The PDK used here is IHP SG13G2 with a modified .lib file: the timing, capacitance and power values were changed, while the .lef, .gds and wire RC files are unchanged. All results below are for the modified .lib, and differ from what the original PDK gives.

**config.mk**
```make
export PLATFORM = ihp-sg13g2
export DESIGN_NAME = serial_register_host
export DESIGN_NICKNAME = d
export VERILOG_FILES = /design/src/rtl/serial_register_host_pkg.sv /design/src/rtl/srh_shifter.sv /design/src/rtl/serial_register_host.sv
export SDC_FILE = /design/constraint.sdc
export NUM_CORES = 1
export LEC_CHECK = 0
export BUFFER_PORTS_ARGS = -buffer_cell sg13g2_buf_1
export CAP_MARGIN = 20
export CORE_AREA = 20 20 83 86
export DETAILED_ROUTE_END_ITERATION = 8
export DIE_AREA = 0 0 103 106
export LIB_FILES = /design/modified/sg13g2_stdcell_typ_1p20V_25C.lib
export SLEW_MARGIN = 15
export SYNTH_ARGS = -nofsm -noshare
export SYNTH_HDL_FRONTEND = slang
export SYNTH_HIERARCHICAL = 1
export SYNTH_SLANG_ARGS = --single-unit
export TNS_END_PERCENT = 100
```
**constraint.sdc**
```tcl
create_clock -name clk -period 1.8 [get_ports clk]
set_input_delay 0.27 -clock clk [delete_from_list [all_inputs] [get_ports clk]]
set_output_delay 0.27 -clock clk [all_outputs]
set_load 0.01 [all_outputs]
```
**src/rtl/serial_register_host_pkg.sv**
```systemverilog
// ============================================================================
// Module : serial_register_host_pkg
// Shared types and helpers for the serial register host.
// Rev    : 1.0
// ============================================================================
`default_nettype none

package serial_register_host_pkg;

    typedef enum logic [2:0] {
        IDLE     = 3'd0,
        WR_SHIFT = 3'd1,
        RD_START = 3'd2,
        RD_SHIFT = 3'd3,
        RD_HOLD  = 3'd4
    } srh_state_t;

    // Bit-counter width for a SIZE-bit transfer; never narrower than one bit.
    function automatic int srh_cnt_width(input int size);
        return (size > 1) ? $clog2(size) : 1;
    endfunction

endpackage

`default_nettype wire

```
**src/rtl/srh_shifter.sv**
```systemverilog
// ============================================================================
// Module : srh_shifter
// SIZE-bit shift register shared by the serial write and read paths.
// Rev    : 1.0
// ============================================================================
`default_nettype none

module srh_shifter #(
    parameter int SIZE      = 4,
    parameter bit LSB_FIRST = 1'b1
) (
    input  logic            clk,
    input  logic            rst_n,
    input  logic            load,
    input  logic [SIZE-1:0] load_data,
    input  logic            shift_en,
    input  logic            ser_in,
    output logic            ser_out,
    output logic [SIZE-1:0] par_out
);

    logic [SIZE-1:0] r_data;
    logic [SIZE-1:0] w_shifted;

    // ser_out is the bit that reaches the output end after the next shift,
    // so a registered serial line can follow the shifter without lagging.
    generate
        if (LSB_FIRST) begin : g_lsb_first
            assign w_shifted = {ser_in, r_data[SIZE-1:1]};
            assign ser_out   = r_data[1];
        end else begin : g_msb_first
            assign w_shifted = {r_data[SIZE-2:0], ser_in};
            assign ser_out   = r_data[SIZE-2];
        end
    endgenerate

    always_ff @(posedge clk or negedge rst_n) begin
        if (!rst_n) begin
            r_data <= '0;
        end else if (load) begin
            r_data <= load_data;
        end else if (shift_en) begin
            r_data <= w_shifted;
        end
    end

    assign par_out = r_data;

endmodule

`default_nettype wire

```
**src/rtl/serial_register_host.sv**
```systemverilog
// ============================================================================
// Module : serial_register_host
// Host controller serializing parallel register reads/writes onto a bit stream.
// Rev    : 1.0
// ============================================================================
`default_nettype none

module serial_register_host
    import serial_register_host_pkg::*;
#(
    parameter int SIZE      = 4,
    parameter bit LSB_FIRST = 1'b1
) (
    input  logic            clk,
    input  logic            rst_n,
    input  logic            req_valid,
    output logic            req_ready,
    input  logic            req_write,
    input  logic [SIZE-1:0] req_wdata,
    output logic            rsp_valid,
    input  logic            rsp_ready,
    output logic [SIZE-1:0] rsp_rdata,
    output logic            sdout,
    output logic            swrite,
    output logic            sread,
    input  logic            sdin
);

    localparam int               CNT_W    = srh_cnt_width(SIZE);
    localparam logic [CNT_W-1:0] LAST_CNT = CNT_W'(SIZE - 1);

    srh_state_t      r_state;
    logic [CNT_W-1:0] r_cnt;
    logic            r_req_ready;
    logic            r_rsp_valid;
    logic [SIZE-1:0] r_rdata;
    logic            r_sdout;
    logic            r_swrite;
    logic            r_sread;

    logic            w_accept;
    logic            w_last;
    logic            w_first_bit;
    logic            w_load;
    logic [SIZE-1:0] w_load_data;
    logic            w_shift_en;
    logic            w_ser_in;
    logic            w_ser_out;
    logic [SIZE-1:0] w_par;
    logic [SIZE-1:0] w_assembled;

    assign w_accept    = req_valid & r_req_ready;
    assign w_last      = (r_cnt == LAST_CNT);
    assign w_first_bit = LSB_FIRST ? req_wdata[0] : req_wdata[SIZE-1];
    assign w_load      = ((r_state == IDLE) && w_accept && req_write) || (r_state == RD_START);
    assign w_load_data = (r_state == RD_START) ? '0 : req_wdata;
    assign w_shift_en  = (r_state == WR_SHIFT) || (r_state == RD_SHIFT);
    assign w_ser_in    = (r_state == RD_SHIFT) & sdin;

    // Word as it will stand once the final sdin bit is shifted in, so the
    // response is registered on the same edge that samples that bit.
    assign w_assembled = LSB_FIRST ? {sdin, w_par[SIZE-1:1]} : {w_par[SIZE-2:0], sdin};

    srh_shifter #(
        .SIZE      (SIZE),
        .LSB_FIRST (LSB_FIRST)
    ) u_shifter (
        .clk       (clk),
        .rst_n     (rst_n),
        .load      (w_load),
        .load_data (w_load_data),
        .shift_en  (w_shift_en),
        .ser_in    (w_ser_in),
        .ser_out   (w_ser_out),
        .par_out   (w_par)
    );

    always_ff @(posedge clk or negedge rst_n) begin
        if (!rst_n) begin
            r_state     <= IDLE;
            r_cnt       <= '0;
            r_req_ready <= 1'b1;
            r_rsp_valid <= 1'b0;
            r_rdata     <= '0;
            r_sdout     <= 1'b0;
            r_swrite    <= 1'b0;
            r_sread     <= 1'b0;
        end else begin
            case (r_state)
                IDLE: begin
                    if (w_accept) begin
                        r_req_ready <= 1'b0;
                        r_cnt       <= '0;
                        if (req_write) begin
                            r_state  <= WR_SHIFT;
                            r_swrite <= 1'b1;
                            r_sdout  <= w_first_bit;
                        end else begin
                            r_state <= RD_START;
                            r_sread <= 1'b1;
                        end
                    end
                end
                WR_SHIFT: begin
                    if (w_last) begin
                        r_state     <= IDLE;
                        r_cnt       <= '0;
                        r_swrite    <= 1'b0;
                        r_sdout     <= 1'b0;
                        r_req_ready <= 1'b1;
                    end else begin
                        r_cnt   <= r_cnt + 1'b1;
                        r_sdout <= w_ser_out;
                    end
                end
                RD_START: begin
                    r_sread <= 1'b0;
                    r_cnt   <= '0;
                    r_state <= RD_SHIFT;
                end
                RD_SHIFT: begin
                    if (w_last) begin
                        r_state     <= RD_HOLD;
                        r_cnt       <= '0;
                        r_rsp_valid <= 1'b1;
                        r_rdata     <= w_assembled;
                    end else begin
                        r_cnt <= r_cnt + 1'b1;
                    end
                end
                RD_HOLD: begin
                    if (rsp_ready) begin
                        r_rsp_valid <= 1'b0;
                        r_req_ready <= 1'b1;
                        r_state     <= IDLE;
                    end
                end
                default: begin
                    r_state     <= IDLE;
                    r_cnt       <= '0;
                    r_req_ready <= 1'b1;
                    r_rsp_valid <= 1'b0;
                    r_sdout     <= 1'b0;
                    r_swrite    <= 1'b0;
                    r_sread     <= 1'b0;
                end
            endcase
        end
    end

    assign req_ready = r_req_ready;
    assign rsp_valid = r_rsp_valid;
    assign rsp_rdata = r_rdata;
    assign sdout     = r_sdout;
    assign swrite    = r_swrite;
    assign sread     = r_sread;

endmodule

`default_nettype wire

```
**ihp-sg13g2_excerpts/config.mk**
```make
# From ihp-sg13g2/config.mk (excerpt)
# A value set with ?= is a default, which the design's own settings replace.
export DONT_USE_CELLS += \
sg13g2_lgcp_1 \
sg13g2_sighold \
sg13g2_slgcp_1 \
sg13g2_dfrbp_2
export IO_PLACER_V ?= Metal2
export IO_PLACER_H ?= Metal3
export CORE_MARGIN ?= 17.5
export PLACE_DENSITY ?= 0.65
export MIN_ROUTING_LAYER    ?= Metal2
export MAX_ROUTING_LAYER    ?= Metal5
```
**ihp-sg13g2_excerpts/tech.lef**
```lef
# From ihp-sg13g2/lef/sg13g2_tech.lef (excerpt)
LAYER Metal1
  TYPE ROUTING ;
  DIRECTION HORIZONTAL ;
  PITCH 0.42 ;
  WIDTH 0.16 ;
END Metal1
LAYER Metal2
  TYPE ROUTING ;
  DIRECTION VERTICAL ;
  PITCH 0.48 ;
  WIDTH 0.20 ;
END Metal2
LAYER Metal3
  TYPE ROUTING ;
  DIRECTION HORIZONTAL ;
  PITCH 0.42 ;
  WIDTH 0.20 ;
END Metal3
LAYER Metal4
  TYPE ROUTING ;
  DIRECTION VERTICAL ;
  PITCH 0.48 ;
  WIDTH 0.20 ;
END Metal4
LAYER Metal5
  TYPE ROUTING ;
  DIRECTION HORIZONTAL ;
  PITCH 0.42 ;
  WIDTH 0.20 ;
END Metal5
# From ihp-sg13g2/lef/sg13g2_stdcell.lef (excerpt)
SITE CoreSite
  CLASS CORE ;
  SIZE 0.48 BY 3.78 ;
END CoreSite
```
**ihp-sg13g2_excerpts/setRC.tcl**
```tcl
# From ihp-sg13g2/setRC.tcl (excerpt)
# kohm/um and pF/um, for estimates until the routed wires are extracted.
set_layer_rc -layer Metal2 -resistance 2.53519E-03 -capacitance 1.69121E-04
set_layer_rc -layer Metal3 -resistance 1.54329E-03 -capacitance 1.82832E-04
set_layer_rc -layer Metal4 -resistance 6.31424E-04 -capacitance 1.66454E-04
set_layer_rc -layer Metal5 -resistance 6.84051E-04 -capacitance 8.57431E-05
set_wire_rc -signal -resistance 2.07259E-03 -capacitance 1.73072E-04
set_wire_rc -clock -resistance 2.48603E-03 -capacitance 1.44812E-04
```
**ihp-sg13g2_excerpts/modified/cells.lib**
```liberty
/* modified .lib (not the original values) */
/* An excerpt, not the whole library; the values are the modified ones that the flow read. Cells:
   for some kinds of gate, the type with the most instances after synthesis of run 1. It also covers
   part of the worst setup path after layout of run 1. Delay tables are given for some arcs of that
   path, cut to the rows and columns near its slews and loads. Of an arc's conditions, only those
   that set its delay on the path are kept. Further tables are examples, with their first few index
   points only. Everything else is left out. */
/* /design/modified/sg13g2_stdcell_typ_1p20V_25C.lib (modified) */
library (sg13g2_stdcell_typ_1p20V_25C) {
  delay_model : table_lookup;
  capacitive_load_unit (1,pf);
  leakage_power_unit : "1pW";
  time_unit : "1ns";
  voltage_unit : "1V";
  input_threshold_pct_fall : 50;
  input_threshold_pct_rise : 50;
  nom_voltage : 1.2;
  output_threshold_pct_fall : 50;
  output_threshold_pct_rise : 50;
  slew_lower_threshold_pct_fall : 20;
  slew_lower_threshold_pct_rise : 20;
  slew_upper_threshold_pct_fall : 80;
  slew_upper_threshold_pct_rise : 80;
  power_lut_template (POWER_7x7ds1) {
    variable_1 : input_transition_time;
    variable_2 : total_output_net_capacitance;
  }
  lu_table_template (TIMING_DELAY_7x7ds1) {
    variable_1 : input_net_transition;
    variable_2 : total_output_net_capacitance;
  }
  power_lut_template (passive_POWER_7x1ds1) {
    variable_1 : input_transition_time;
  }
  cell (sg13g2_a21o_1) {
    area : 12.7008;
    cell_leakage_power : 88.6458;
    pin (X) {
      direction : "output";
      function : "((A1*A2)+B1)";
      max_capacitance : 0.3;
      timing () {
        related_pin : "A1";
        timing_sense : positive_unate;
        timing_type : combinational;
        cell_rise (TIMING_DELAY_7x7ds1) {
          index_1 ("0.0186, 0.0966, 0.174");
          index_2 ("0.001, 0.0234, 0.039");
          values ( \
            "0.0823841, 0.154489, 0.199382", \
            "0.118976, 0.191208, 0.23608", \
            "0.144908, 0.218286, 0.263193" \
          );
        }
      }
    }
    pin (A1) {
      direction : "input";
      capacitance : 0.00369591;
      rise_capacitance : 0.00368557;
      fall_capacitance : 0.00370626;
    }
    pin (A2) {
      direction : "input";
      capacitance : 0.00381798;
      rise_capacitance : 0.00387789;
      fall_capacitance : 0.00375806;
    }
    pin (B1) {
      direction : "input";
      capacitance : 0.00357902;
      rise_capacitance : 0.00366651;
      fall_capacitance : 0.00349154;
    }
  }
  cell (sg13g2_and2_1) {
    area : 9.072;
    cell_leakage_power : 140.362;
    pin (X) {
      direction : "output";
      function : "(A*B)";
      max_capacitance : 0.3;
    }
    pin (A) {
      direction : "input";
      capacitance : 0.00256799;
      rise_capacitance : 0.00256981;
      fall_capacitance : 0.00256615;
    }
    pin (B) {
      direction : "input";
      capacitance : 0.00256148;
      rise_capacitance : 0.00261539;
      fall_capacitance : 0.00250757;
    }
  }
  cell (sg13g2_and4_1) {
    area : 14.5152;
    pin (X) {
      direction : "output";
      function : "(A*B*C*D)";
      max_capacitance : 0.3;
      timing () {
        related_pin : "D";
        timing_sense : positive_unate;
        timing_type : combinational;
        cell_rise (TIMING_DELAY_7x7ds1) {
          index_1 ("0.0966, 0.174");
          index_2 ("0.001, 0.0234, 0.039");
          values ( \
            "0.149181, 0.223255, 0.263661", \
            "0.167451, 0.242456, 0.282852" \
          );
        }
      }
    }
    pin (A) {
      direction : "input";
      capacitance : 0.00239347;
      rise_capacitance : 0.00237996;
      fall_capacitance : 0.00240697;
    }
    pin (B) {
      direction : "input";
      capacitance : 0.00252075;
      rise_capacitance : 0.00255556;
      fall_capacitance : 0.00248592;
    }
    pin (C) {
      direction : "input";
      capacitance : 0.0025161;
      rise_capacitance : 0.00256032;
      fall_capacitance : 0.00247188;
    }
    pin (D) {
      direction : "input";
      capacitance : 0.00252414;
      rise_capacitance : 0.00257789;
      fall_capacitance : 0.00247038;
    }
  }
  cell (sg13g2_buf_1) {
    area : 7.2576;
    pin (X) {
      direction : "output";
      function : "A";
      max_capacitance : 0.3;
      timing () {
        related_pin : "A";
        timing_sense : positive_unate;
        timing_type : combinational;
        cell_rise (TIMING_DELAY_7x7ds1) {
          index_1 ("0.0966, 0.174, 0.3294");
          index_2 ("0.001, 0.0234, 0.039");
          values ( \
            "0.0962502, 0.173104, 0.223735", \
            "0.120394, 0.198104, 0.248638", \
            "0.154173, 0.235137, 0.285576" \
          );
        }
      }
    }
    pin (A) {
      direction : "input";
      capacitance : 0.0027387;
      rise_capacitance : 0.0027742;
      fall_capacitance : 0.0027032;
    }
  }
  cell (sg13g2_buf_8) {
    area : 23.5872;
    cell_leakage_power : 464.102;
    pin (X) {
      direction : "output";
      function : "A";
      max_capacitance : 2.4;
    }
    pin (A) {
      direction : "input";
      capacitance : 0.0103646;
      rise_capacitance : 0.0105377;
      fall_capacitance : 0.0101915;
    }
  }
  cell (sg13g2_dfrbpq_1) {
    area : 48.9888;
    cell_leakage_power : 495.201;
    pin (Q) {
      direction : "output";
      function : "IQ";
      max_capacitance : 0.3;
      timing () {
        related_pin : "CLK";
        timing_sense : non_unate;
        timing_type : rising_edge;
        cell_rise (TIMING_DELAY_7x7ds1) {
          index_1 ("0.0186, 0.0966, 0.174");
          index_2 ("0.0234, 0.039");
          values ( \
            "0.163951, 0.196005", \
            "0.192179, 0.224319", \
            "0.211085, 0.243217" \
          );
        }
      }
    }
    pin (CLK) {
      direction : "input";
      capacitance : 0.00368367;
      rise_capacitance : 0.00394924;
      fall_capacitance : 0.00337385;
      internal_power () {
        rise_power (passive_POWER_7x1ds1) {
          index_1 ("0.0186, 0.0966");
          values ( \
            "0.00894791, 0.00863501" \
          );
        }
      }
    }
    pin (D) {
      direction : "input";
      capacitance : 0.00188809;
      rise_capacitance : 0.00187467;
      fall_capacitance : 0.00190153;
    }
    pin (RESET_B) {
      direction : "input";
      capacitance : 0.00676526;
      rise_capacitance : 0.00677846;
      fall_capacitance : 0.00675425;
    }
    ff (IQ,IQN) {
      clear : "RESET_B'";
      clocked_on : "CLK";
      next_state : "D";
    }
  }
  cell (sg13g2_inv_1) {
    area : 5.4432;
    cell_leakage_power : 42.8422;
    pin (Y) {
      direction : "output";
      function : "!(A)";
      max_capacitance : 0.3;
      timing () {
        related_pin : "A";
        timing_sense : negative_unate;
        timing_type : combinational;
        cell_rise (TIMING_DELAY_7x7ds1) {
          index_1 ("0.0186, 0.0966");
          index_2 ("0.001, 0.0234, 0.039");
          values ( \
            "0.0215929, 0.0891417, 0.134544", \
            "0.0418251, 0.133748, 0.180959" \
          );
        }
      }
    }
    pin (A) {
      direction : "input";
      capacitance : 0.00355564;
      rise_capacitance : 0.00361981;
      fall_capacitance : 0.00349148;
    }
  }
  cell (sg13g2_mux2_1) {
    area : 18.144;
    cell_leakage_power : 251.266;
    pin (X) {
      direction : "output";
      function : "(!S*A0)+(S*A1)";
      max_capacitance : 0.3;
      timing () {
        related_pin : "S";
        timing_sense : negative_unate;
        timing_type : combinational;
        when : "(A0 * !A1)";
        cell_fall (TIMING_DELAY_7x7ds1) {
          index_1 ("0.0966, 0.174, 0.3294");
          index_2 ("0.001, 0.0234");
          values ( \
            "0.196071, 0.271317", \
            "0.220323, 0.295434", \
            "0.255111, 0.33033" \
          );
        }
      }
      internal_power () {
        related_pin : "S";
        rise_power (POWER_7x7ds1) {
          index_1 ("0.0186, 0.0966, 0.174");
          index_2 ("0.001, 0.0234");
          values ( \
            "0.00934907, 0.00974109", \
            "0.00925499, 0.00962713", \
            "0.00922286, 0.00952207" \
          );
        }
      }
    }
    pin (A0) {
      direction : "input";
      capacitance : 0.00286397;
      rise_capacitance : 0.0029077;
      fall_capacitance : 0.00282022;
    }
    pin (A1) {
      direction : "input";
      capacitance : 0.00297115;
      rise_capacitance : 0.00301471;
      fall_capacitance : 0.00292759;
    }
    pin (S) {
      direction : "input";
      capacitance : 0.00520182;
      rise_capacitance : 0.00524949;
      fall_capacitance : 0.00515415;
    }
  }
  cell (sg13g2_nand2_1) {
    area : 7.2576;
    cell_leakage_power : 45.4975;
    pin (Y) {
      direction : "output";
      function : "!(A*B)";
      max_capacitance : 0.3;
      timing () {
        related_pin : "A";
        timing_sense : negative_unate;
        timing_type : combinational;
        cell_rise (TIMING_DELAY_7x7ds1) {
          index_1 ("0.0186, 0.0966");
          index_2 ("0.001, 0.0234");
          values ( \
            "0.0174929, 0.0668824", \
            "0.0336533, 0.099725" \
          );
        }
      }
    }
    pin (A) {
      direction : "input";
      capacitance : 0.00401144;
      rise_capacitance : 0.00406942;
      fall_capacitance : 0.00395347;
    }
    pin (B) {
      direction : "input";
      capacitance : 0.00413959;
      rise_capacitance : 0.00430348;
      fall_capacitance : 0.00397568;
    }
  }
  cell (sg13g2_nor2_1) {
    area : 7.2576;
    cell_leakage_power : 49.7541;
    pin (Y) {
      direction : "output";
      function : "!(A+B)";
      max_capacitance : 0.3;
    }
    pin (A) {
      direction : "input";
      capacitance : 0.00377044;
      rise_capacitance : 0.0037351;
      fall_capacitance : 0.00380578;
    }
    pin (B) {
      direction : "input";
      capacitance : 0.00361963;
      rise_capacitance : 0.00371103;
      fall_capacitance : 0.00352822;
    }
  }
  cell (sg13g2_nor2b_2) {
    area : 12.7008;
    pin (Y) {
      direction : "output";
      function : "!(A+!B_N)";
      max_capacitance : 0.6;
      timing () {
        related_pin : "B_N";
        timing_sense : positive_unate;
        timing_type : combinational;
        cell_rise (TIMING_DELAY_7x7ds1) {
          index_1 ("0.0966, 0.174");
          index_2 ("0.001, 0.0468, 0.078");
          values ( \
            "0.122413, 0.264733, 0.359321", \
            "0.148922, 0.292074, 0.386625" \
          );
        }
      }
    }
    pin (A) {
      direction : "input";
      capacitance : 0.00703285;
      rise_capacitance : 0.0072267;
      fall_capacitance : 0.00683901;
    }
    pin (B_N) {
      direction : "input";
      capacitance : 0.00332378;
      rise_capacitance : 0.00337902;
      fall_capacitance : 0.00326854;
    }
  }
  cell (sg13g2_o21ai_1) {
    area : 9.072;
    cell_leakage_power : 77.2504;
    pin (Y) {
      direction : "output";
      function : "!((A1+A2)*B1)";
      max_capacitance : 0.3;
      timing () {
        related_pin : "A1";
        timing_sense : negative_unate;
        timing_type : combinational;
        cell_rise (TIMING_DELAY_7x7ds1) {
          index_1 ("0.0186, 0.0966, 0.174");
          index_2 ("0.001, 0.0234");
          values ( \
            "0.0681783, 0.2281", \
            "0.0972553, 0.261153", \
            "0.116162, 0.28944" \
          );
        }
      }
      internal_power () {
        related_pin : "B1";
        rise_power (POWER_7x7ds1) {
          index_1 ("0.0186, 0.0966, 0.174");
          index_2 ("0.001, 0.0234, 0.039");
          values ( \
            "0.00158805, 0.00206962, 0.00206247", \
            "0.00144423, 0.0018483, 0.00188484", \
            "0.00158327, 0.00171265, 0.00184052" \
          );
        }
      }
    }
    pin (A1) {
      direction : "input";
      capacitance : 0.00397843;
      rise_capacitance : 0.00408773;
      fall_capacitance : 0.00386913;
    }
    pin (A2) {
      direction : "input";
      capacitance : 0.00394191;
      rise_capacitance : 0.0041625;
      fall_capacitance : 0.00372132;
    }
    pin (B1) {
      direction : "input";
      capacitance : 0.00378736;
      rise_capacitance : 0.00389355;
      fall_capacitance : 0.00368118;
    }
  }
  cell (sg13g2_or2_1) {
    area : 9.072;
    cell_leakage_power : 90.767;
    pin (X) {
      direction : "output";
      function : "(A+B)";
      max_capacitance : 0.3;
      timing () {
        related_pin : "A";
        timing_sense : positive_unate;
        timing_type : combinational;
        cell_rise (TIMING_DELAY_7x7ds1) {
          index_1 ("0.0186, 0.0966, 0.174");
          index_2 ("0.001, 0.0234");
          values ( \
            "0.0467844, 0.101543", \
            "0.0776302, 0.132823", \
            "0.0975225, 0.153437" \
          );
        }
      }
    }
    pin (A) {
      direction : "input";
      capacitance : 0.00303656;
      rise_capacitance : 0.00302494;
      fall_capacitance : 0.00304817;
    }
    pin (B) {
      direction : "input";
      capacitance : 0.00282546;
      rise_capacitance : 0.00288922;
      fall_capacitance : 0.00276168;
    }
  }
}
```
The following results are with the modified .lib, not the original.
## Word-level counts from Yosys, hierarchy flattened

Index checks and enable logic that the tools add are counted.

- Reduce and logical (&&, ||, !) cells: 19
- Equality and inequality tests: 11
- Bitwise operators: 7
- Muxes and demuxes: 29
- Add/sub/neg operators: 1

Operators with widths:

| cell | count |
|---|---|
| $pmux W3 S5 | 1 |
| $mux W1 | 12 |
| $mux W3 | 4 |
| $mux W4 | 3 |
| $ne A2 B2 Y1 const B | 6 |
| $reduce_and A4 Y1 | 3 |
| $pmux W1 S3 | 3 |
| $reduce_and A3 Y1 | 3 |
| $reduce_or A3 Y1 | 3 |
| $eq A3 B2 Y1 const B | 2 |
| $mux W2 | 3 |
| $pmux W2 S3 | 1 |
| $not A1 Y1 | 5 |
| $pmux W1 S4 | 1 |
| $reduce_and A2 Y1 | 2 |
| $reduce_or A2 Y1 | 2 |
| $eq A3 B1 Y1 const B | 1 |
| $eq A3 B3 Y1 const B | 1 |
| $logic_not A3 Y1 | 1 |
| $add A2 B1 Y2 const B | 1 |
| $and A1 B1 Y1 | 2 |
| $eq A2 B2 Y1 const B | 1 |
| $logic_and A1 B1 Y1 | 2 |
| $logic_or A1 B1 Y1 | 2 |
| 2 further kinds | 2 |

- Bits of input ports: 10
- Register bits after elaboration: 18
- Output and inout bits: 9
- Logic and storage cells: 76

## Logic depth before layout (Yosys ltp)

Gate-level depths: netlist of run 1.

- Depth in word-level cells: 5
- Mapped depth: 5
- Mapped depth without buffers: 4

## By module

The synthesis of run 1 kept the hierarchy.

Modules (own cells, without submodules):

| module | instances | area an instance (um2) | sequential area each (um2) | cells an instance |
|---|---|---|---|---|
| serial_register_host | 1 | 1311.8 | 685.8 | 77 |
| srh_shifter | 1 | 348.4 | 196.0 | 13 |

## Least setup slack after synthesis of run 1

OpenSTA, ideal clock, no wires.

- Kind: reg-to-reg
- From: register r_state[0]
- To: register r_rdata[0], in the netlist rsp_rdata[0]
- Required time: 1708 ps
- Setup time: 92 ps
- Setup slack: 834 ps
- Period minus slack after synthesis: 966 ps
- Buffers on the path: 1
- Cell stages (with the launch flop): 5
- Arrival: 875 ps
- Cell sequence: dfrbpq_1 > nor2b_2 > and4_1 > buf_8 > mux2_1

- Cells in the longest elaborated chain, start to end: 2

Ends and longest elaborated chain:

| element | line | text |
|---|---|---|
| start: declaration | serial_register_host.sv:32 | `srh_state_t r_state;` |
| start signal: assignment | serial_register_host.sv:80 | `r_state <= IDLE;` |
| start signal: assignment | serial_register_host.sv:95 | `r_state <= WR_SHIFT;` |
| start signal: assignment | serial_register_host.sv:99 | `r_state <= RD_START;` |
| $eq A3 B2 Y1 | serial_register_host.sv:89 | `case (r_state)` |
| $reduce_and A2 Y1 (no line) | n/a |  |
| end signal: assignment | serial_register_host.sv:126 | `r_rdata <= w_assembled;` |
| end: declaration | serial_register_host.sv:36 | `logic [SIZE-1:0] r_rdata;` |

Every way passes these cells.
A chain may end at the register's enable or synchronous reset.

## Worst setup path in the final report of run 1

- From: register r_state[0]
- To: register r_rdata[2], in the netlist rsp_rdata[2]

The elaborated chain is that of the path after synthesis.

## Use of the excerpt's cells after synthesis of run 1

Cells by type:

| cell | count | area of all instances (um2) |
|---|---|---|
| dfrbpq_1 | 18 | 881.8 |
| mux2_1 | 13 | 235.9 |
| o21ai_1 | 10 | 90.7 |
| nand2_1 | 9 | 65.3 |
| nor2_1 | 7 | 50.8 |
| and2_1 | 5 | 45.4 |
| a21o_1 | 3 | 38.1 |
| inv_1 | 3 | 16.3 |
| or2_1 | 2 | 18.1 |
| buf_8 | 1 | 23.6 |
| and4_1 | 1 | 14.5 |
| nor2b_2 | 1 | 12.7 |
| buf_1 | 1 | 7.3 |
| other types (10) | 16 | 159.6 |
| total | 90 | 1660.1 |

## Slew, load and delay along the final worst setup path of run 1

With extracted wires. A load is pins plus wire; the timer also models wire resistance, so a delay can differ from the table's value at that load.

- Kind: reg-to-reg
- Clock arrival at the launching flip-flop: 0.2380 ns

Arcs:

| cell | pins | edges | wire delay to the input (ns) | input transition (ns) | load capacitance (pF) | cell delay (ns) |
|---|---|---|---|---|---|---|
| dfrbpq_1 | CLK -> Q | rise -> rise | 0.0000 | 0.0796 | 0.0329 | 0.2054 |
| nor2b_2 | B_N -> Y | rise -> rise | 0.0002 | 0.1027 | 0.0228 | 0.1921 |
| buf_1 | A -> X | rise -> rise | 0.0001 | 0.1174 | 0.0247 | 0.1840 |
| and4_1 | D -> X | rise -> rise | 0.0002 | 0.1245 | 0.0295 | 0.2458 |
| mux2_1 | S -> X | rise -> fall | 0.0005 | 0.1220 | 0.0037 | 0.2131 |

- Arrival: 1.2793 ns
- Required time: 1.9512 ns
- Setup slack: 0.6719 ns

The following results are with the modified .lib, not the original.
==> flow_metrics.py, run 1 <==
metrics = {
    "global_route": {
        "grt_use_total": 0.0378,
        "grt-ovfl-total": 0,
        "antenna_found_initial": 0,
        "grt_pass1_wl_um": 4220,
        "grt_start_max_net_pins": 9,
        "grt_pass1_vias": 635,
    },
    "sta": {
        "relSlewSlack": 0.874,
        "worst_pin_slew_ps": 317,
        "clock.fmax_mhz": 886,
        "rsz0062_at_grt": "no",
        "drv_fanout": 0,
        "period_share": 0.627,
        "fin_crit_ps": 1130,
        "hold_viol": 0,
        "setup_violations": 0,
        "finalMaxSlewViolations": 0,
        "skew_ps": 9.04,
        "setup_tns_ps": 0,
    },
    "setup_path": {
        "crit_fanout": 7,
        "r2r_cells": 4,
        "cp.required_ps": 1950,
        "rrSetupSlack_ps": 670,
        "crit_path_end_kind": "flop",
        "crit_arrival_ps": 1280,
        "start_kind": "flop",
        "crit_type": "flop to flop",
    },
    "min_path": {
        "hold_class": "flop to flop",
        "holdPathStages": 2,
    },
    "synth": {
        "syn_inst": 86,
        "ys_warn_count": 4,
        "avgSynthCellArea_um2": 18.2,
        "syn_area_um2": 1570,
        "synth_fp_nets": 96,
    },
    "clock_network": {
        "hold_buffers": 0,
        "h-tree-depth": 2,
        "clkSinkCount": 17,
        "clk_latency_ps": 240,
        "cts_tree": "done",
        "cts_setup_buffers": 0,
        "clk_pin_slew_ps": 80,
        "cts_buffers": 5,
        "cts_resized": 0,
        "clock_path_buffers": 2,
        "cts_root_buffer": "buf_2",
    },
    "power": {
        "switching_share": 0.321,
        "pwr-share-comb": 0.323,
        "power.density_nw_per_um2": 695,
        "switchingPower_mw": 0.390,
        "internal_power_mw": 0.825,
        "power_frac_clock": 0.133,
        "p_leak_nw": 75.4,
        "p_total_mw": 1.22,
        "max-vdd-ir-drop_mv": 3.89,
        "p_seq_frac": 0.544,
    },
    "cells_and_area": {
        "fill_cells": 231,
        "antenna_cells": 0,
        "finalNetCount": 122,
        "utilization": 0.463,
        "layout-drive-gt1-share": 0.0531,
        "area_delta_synth_final_pct": 11.6,
    },
    "routing": {
        "drc": 0,
        "drt-wirelength-per-cell_um": 23.6,
        "drt-pass1-iter-count": 4,
        "num_vias": 653,
        "drt_iter0_drc": 37,
        "ant_nets": 0,
        "vias_per_cell": 5.78,
        "wl_um": 2670,
    },
    "placement": {
        "dp_hpwl_um": 2150,
        "port_buffers": 18,
        "place.gp.congestion": 0.473,
    },
    "floorplanning": {
        "fp.dieW_um": 103,
        "pin_count": 19,
        "nWellTaps": 0,
        "coreArea_um2": 3770,
        "num_rows": 16,
        "die-area_um2": 10900,
        "die_h_um": 106,
        "start_util": 0.415,
    },
    "flow_run": {
        "cap_viol_max_count": 0,
    },
    "run_status": {
        "status": "complete, no violations",
    },
}
## layout make-up
cell class	count	area, um2	share of cell area
Inverter	3	16.3	0.00935
Clock inverter	3	16.3	0.00935
Multi-Input combinational cell	63	677	0.387
Sequential cell	17	833	0.477
Clock buffer	5	45.4	0.0260
Timing Repair Buffer	22	160	0.0914
## power groups by stage
stage / Combinational, mW / Sequential, mW / Clock [mW]
5_1_grt: 0.442 / 0.675 / 0.181
3_5_place_dp: 0.400 / 0.670 / 0
6_report: 0.393 / 0.661 / 0.162
2_1_floorplan: 0.287 / 0.663 / 0
4_1_cts: 0.401 / 0.662 / 0.168
3_3_place_gp: 0.397 / 0.668 / 0
## registers in the layout (all words and copies together), names as in the netlist
signal,cells
sdout,1
rsp_rdata,4
swrite,1
r_state,3
req_ready,1
u_shifter/par_out,3
rsp_valid,1
r_cnt,2
sread,1
## routing by layer
metal	share of wire	wire length (um)	vias up	track usage
Metal1	-	-	360	-
Metal2	0.55	1480	279	0.103
Metal3	0.42	1120	14	0.0550
Metal4	0.025	67	0	0
Metal5	0	0	-	0
## worst max-delay path: stages (launching register included)
cell and delay (ps):
dfrbpq_1 210, nor2b_2 190, buf_1 180, and4_1 250, mux2_1 210
## path summary, 6_finish.rpt
kind	startpoint	end
worst max-delay path	r_state[0]$_DFFE_PN0P_	rsp_rdata[2]$_DFFE_PN0P_
worst min-delay path	swrite$_DFFE_PN0P_	swrite$_DFFE_PN0P_
worst max register to register	r_state[0]$_DFFE_PN0P_	rsp_rdata[2]$_DFFE_PN0P_
worst min register to register	swrite$_DFFE_PN0P_	swrite$_DFFE_PN0P_
max in group asynchronous	rst_n	rsp_rdata[0]$_DFFE_PN0P_
min in group asynchronous	rst_n	r_cnt[1]$_DFFE_PN0P_
## placed cells by master, fill, tap and decap left out
cell and instances:
and4_1 1, or2_1 2, a22oi_1 1, nand4_1 1, buf_2 5, a21oi_1 3
dfrbpq_1 17, o21ai_1 10, and3_1 2, buf_1 22, nor2b_1 4, nor3_1 1
inv_1 6, nand3_1 1, a21o_1 3, nand2_1 9, mux2_1 11, nor2_1 7
nand3b_1 1, nor2b_2 1, nand2b_1 1, and2_1 4
## metrics by stage
stage	cells	worst slack, ps	hold WS (ps)	cell area (um2)
after floorplan	86	854	234	1570
after global placement	105	735	226	1690
after detailed placement	105	692	236	1690
after CTS	113	665	252	1750
after global routing	113	601	255	1750
final	113	672	253	1750
Note: power is estimated with default switching activity, not from simulation.
==> run 2, diff against run 1 <==
--- a/config.mk
+++ b/config.mk
@@ -5,12 +5,14 @@
 export SDC_FILE = /design/constraint.sdc
 export NUM_CORES = 1
 export LEC_CHECK = 0
+export ABC_AREA = 1
 export BUFFER_PORTS_ARGS = -buffer_cell sg13g2_buf_1
 export CAP_MARGIN = 20
-export CORE_AREA = 20 20 83 86
+export CORE_MARGIN = 20
+export CORE_UTILIZATION = 44
 export DETAILED_ROUTE_END_ITERATION = 8
-export DIE_AREA = 0 0 103 106
 export LIB_FILES = /design/modified/sg13g2_stdcell_typ_1p20V_25C.lib
+export PLACE_DENSITY = 0.66
 export SLEW_MARGIN = 15
 export SYNTH_ARGS = -nofsm -noshare
 export SYNTH_HDL_FRONTEND = slang
==> constraint.sdc (replaced) <==
create_clock -name clk -period 1.09 [get_ports clk]
set_input_delay 0.1635 -clock clk [delete_from_list [all_inputs] [get_ports clk]]
set_output_delay 0.1635 -clock clk [all_outputs]
set_load 0.01 [all_outputs]
The following results are with the modified .lib, not the original.
==> run 2 against run 1 <==
Compared with the run above: register-to-register slack got worse by 550 ps; global-route usage increased by 0.83 points; fmax increased by 16%; critical endpoint is now rsp_rdata[1]$_DFFE_PN0P_; design area increased by 4.9%; largest power group unchanged; total power increased by 77%; sequential share of layout area decreased by 2.2 points.
==> flow_metrics.py, run 2 <==
metrics = {
    "setup_path": {
        "cp.required_ps": 1230,
        "crit_fanout": 8,
        "critPathMaxStageDelay_ps": 200,
        "crit_path_top_delay_cell": "dfrbpq_1",
        "crit_type": "flop to flop",
        "start_kind": "flop",
        "crit_arrival_ps": 1110,
        "crit_path_end_kind": "flop",
        "crit_chain": "inv_4, nand2_2, inv_1, nand3_1, buf_2, o21ai_1",
    },
    "clock_network": {
        "h-tree-depth": 2,
        "clkSinkCount": 17,
        "cts_tree": "done",
        "clk_pin_slew_ps": 70,
        "cts_setup_buffers": 0,
        "cts_root_buffer": "buf_2",
        "clock_path_buffers": 2,
        "cts_buffers": 5,
        "clk_latency_ps": 230,
    },
    "min_path": {
        "hold_class": "input pin to asynchronous set/reset pin",
    },
    "cells_and_area": {
        "finalNetCount": 155,
        "layout-drive-gt1-share": 0.0959,
        "antenna_cells": 0,
        "final_common_cell": "nand2_1",
        "area_delta_synth_final_pct": 13.5,
        "fin_area_um2": 1830,
        "final_cell_mix": "nand2_1 (37), inv_1 (22), buf_1 (22), nand3_1 (19), dfrbpq_1 (17)",
        "largest_register_ffs": 4,
    },
    "placement": {
        "place_area_um2": 1770,
        "place.gp.congestion": 0.495,
        "port_buffers": 18,
        "dp_hpwl_um": 2240,
    },
    "flow_run": {
        "cap_viol_max_count": 0,
    },
    "routing": {
        "drt_iter0_drc": 69,
        "vias_per_cell": 5.36,
        "drt-wirelength-per-cell_um": 19.2,
        "wl_um": 2800,
        "ant_nets": 0,
        "num_vias": 783,
        "drt-pass1-iter-count": 4,
        "drc": 0,
    },
    "sta": {
        "setup_tns_ps": 0,
        "finalMaxSlewViolations": 0,
        "relSlewSlack": 0.861,
        "worst_pin_slew_ps": 349,
        "hold_viol": 0,
        "setup_violations": 0,
        "period_share": 0.889,
        "drv_fanout": 0,
        "skew_ps": 5.13,
        "clock.fmax_mhz": 1030,
        "rsz0062_at_grt": "no",
        "fin_crit_ps": 969,
    },
    "floorplanning": {
        "die_h_um": 101,
        "num_rows": 15,
        "start_util": 0.475,
        "nWellTaps": 0,
        "die-area_um2": 10100,
        "pin_count": 19,
        "fp.dieW_um": 101,
        "coreArea_um2": 3400,
    },
    "power": {
        "power.density_nw_per_um2": 1170,
        "max-vdd-ir-drop_mv": 13.2,
        "p_leak_nw": 58.6,
    },
    "global_route": {
        "grt_pass1_vias": 835,
        "grt_use_total": 0.0460,
        "grt_start_max_net_pins": 9,
        "use_metal2": 0.114,
        "antenna_found_initial": 0,
        "grtUsagemetal4": 0,
        "top_usage_layer": "Metal2",
        "metal3_usage": 0.0748,
        "grt-ovfl-total": 0,
        "grt_pass1_wl_um": 4850,
    },
    "run_status": {
        "status": "complete, no violations",
    },
    "synth": {
        "syn_area_um2": 1610,
        "syn_inst": 116,
        "ys_warn_count": 4,
        "avgSynthCellArea_um2": 13.9,
        "synth_fp_nets": 126,
    },
}
[run 2: power breakdown]
part / internal, mW / total [mW] / switching [mW]
clock network: 0.0963 / 0.268 / 0.171
logic: 0.275 / 0.795 / 0.520
registers: 0.947 / 1.08 / 0.138
total: 1.32 / 2.15 / 0.829
[run 2: final timing paths]
check,slack (ps),cells after the start,start,to
min,110,1,rst_n,u_shifter/par_out[2]$_DFFE_PN0P_
min in group clk,140,3,sdin,rsp_rdata[3]$_DFFE_PN0P_
max reg2reg,120,6,r_state[2]$_DFFE_PN0P_,rsp_rdata[1]$_DFFE_PN0P_
max,120,6,r_state[2]$_DFFE_PN0P_,rsp_rdata[1]$_DFFE_PN0P_
max in group asynchronous,600,2,rst_n,rsp_rdata[1]$_DFFE_PN0P_
min reg2reg,230,2,sread$_DFFE_PN0P_,sread$_DFFE_PN0P_
[run 2: critical path, delay by kind of cell, from the launching register on]
kind,cells,cell delay [ps]
AOI/OAI and AO/OA,1,100
buffers and inverters,3,380
DFF,1,200
and+or+nand+nor,2,180
[run 2: metal layers]
metal	wire, um	part of all wire
Metal2	1440	0.51
Metal3	1320	0.47
Metal4	39	0.014
Metal5	0	0
[run 2: layout make-up]
| class | count | area, um2 |
|---|---|---|
| Clock buffer | 5 | 45.4 |
| Clock inverter | 3 | 16.3 |
| Fill cell | 211 | 1570 |
| Inverter | 23 | 143 |
| Multi-Input combinational cell | 74 | 617 |
| Sequential cell | 17 | 833 |
| Timing Repair Buffer | 24 | 178 |
[run 2: per-stage QoR]
stage	cells	setup slack, ps	util	hold WS (ps)	total power, mW
2_1_floorplan	116	228	-	219	1.67
3_3_place_gp	138	112	0.520	209	1.89
3_5_place_dp	138	107	0.520	211	1.89
4_1_cts	146	73.9	0.538	103	2.16
5_1_grt	146	15.8	0.539	86.6	2.33
6_report	146	121	0.539	112	2.15
[run 2: timing repair]
item	CTS	global route
endpoints found under the setup margin	0	4
hold buffers	0	0
resized for setup	0	1
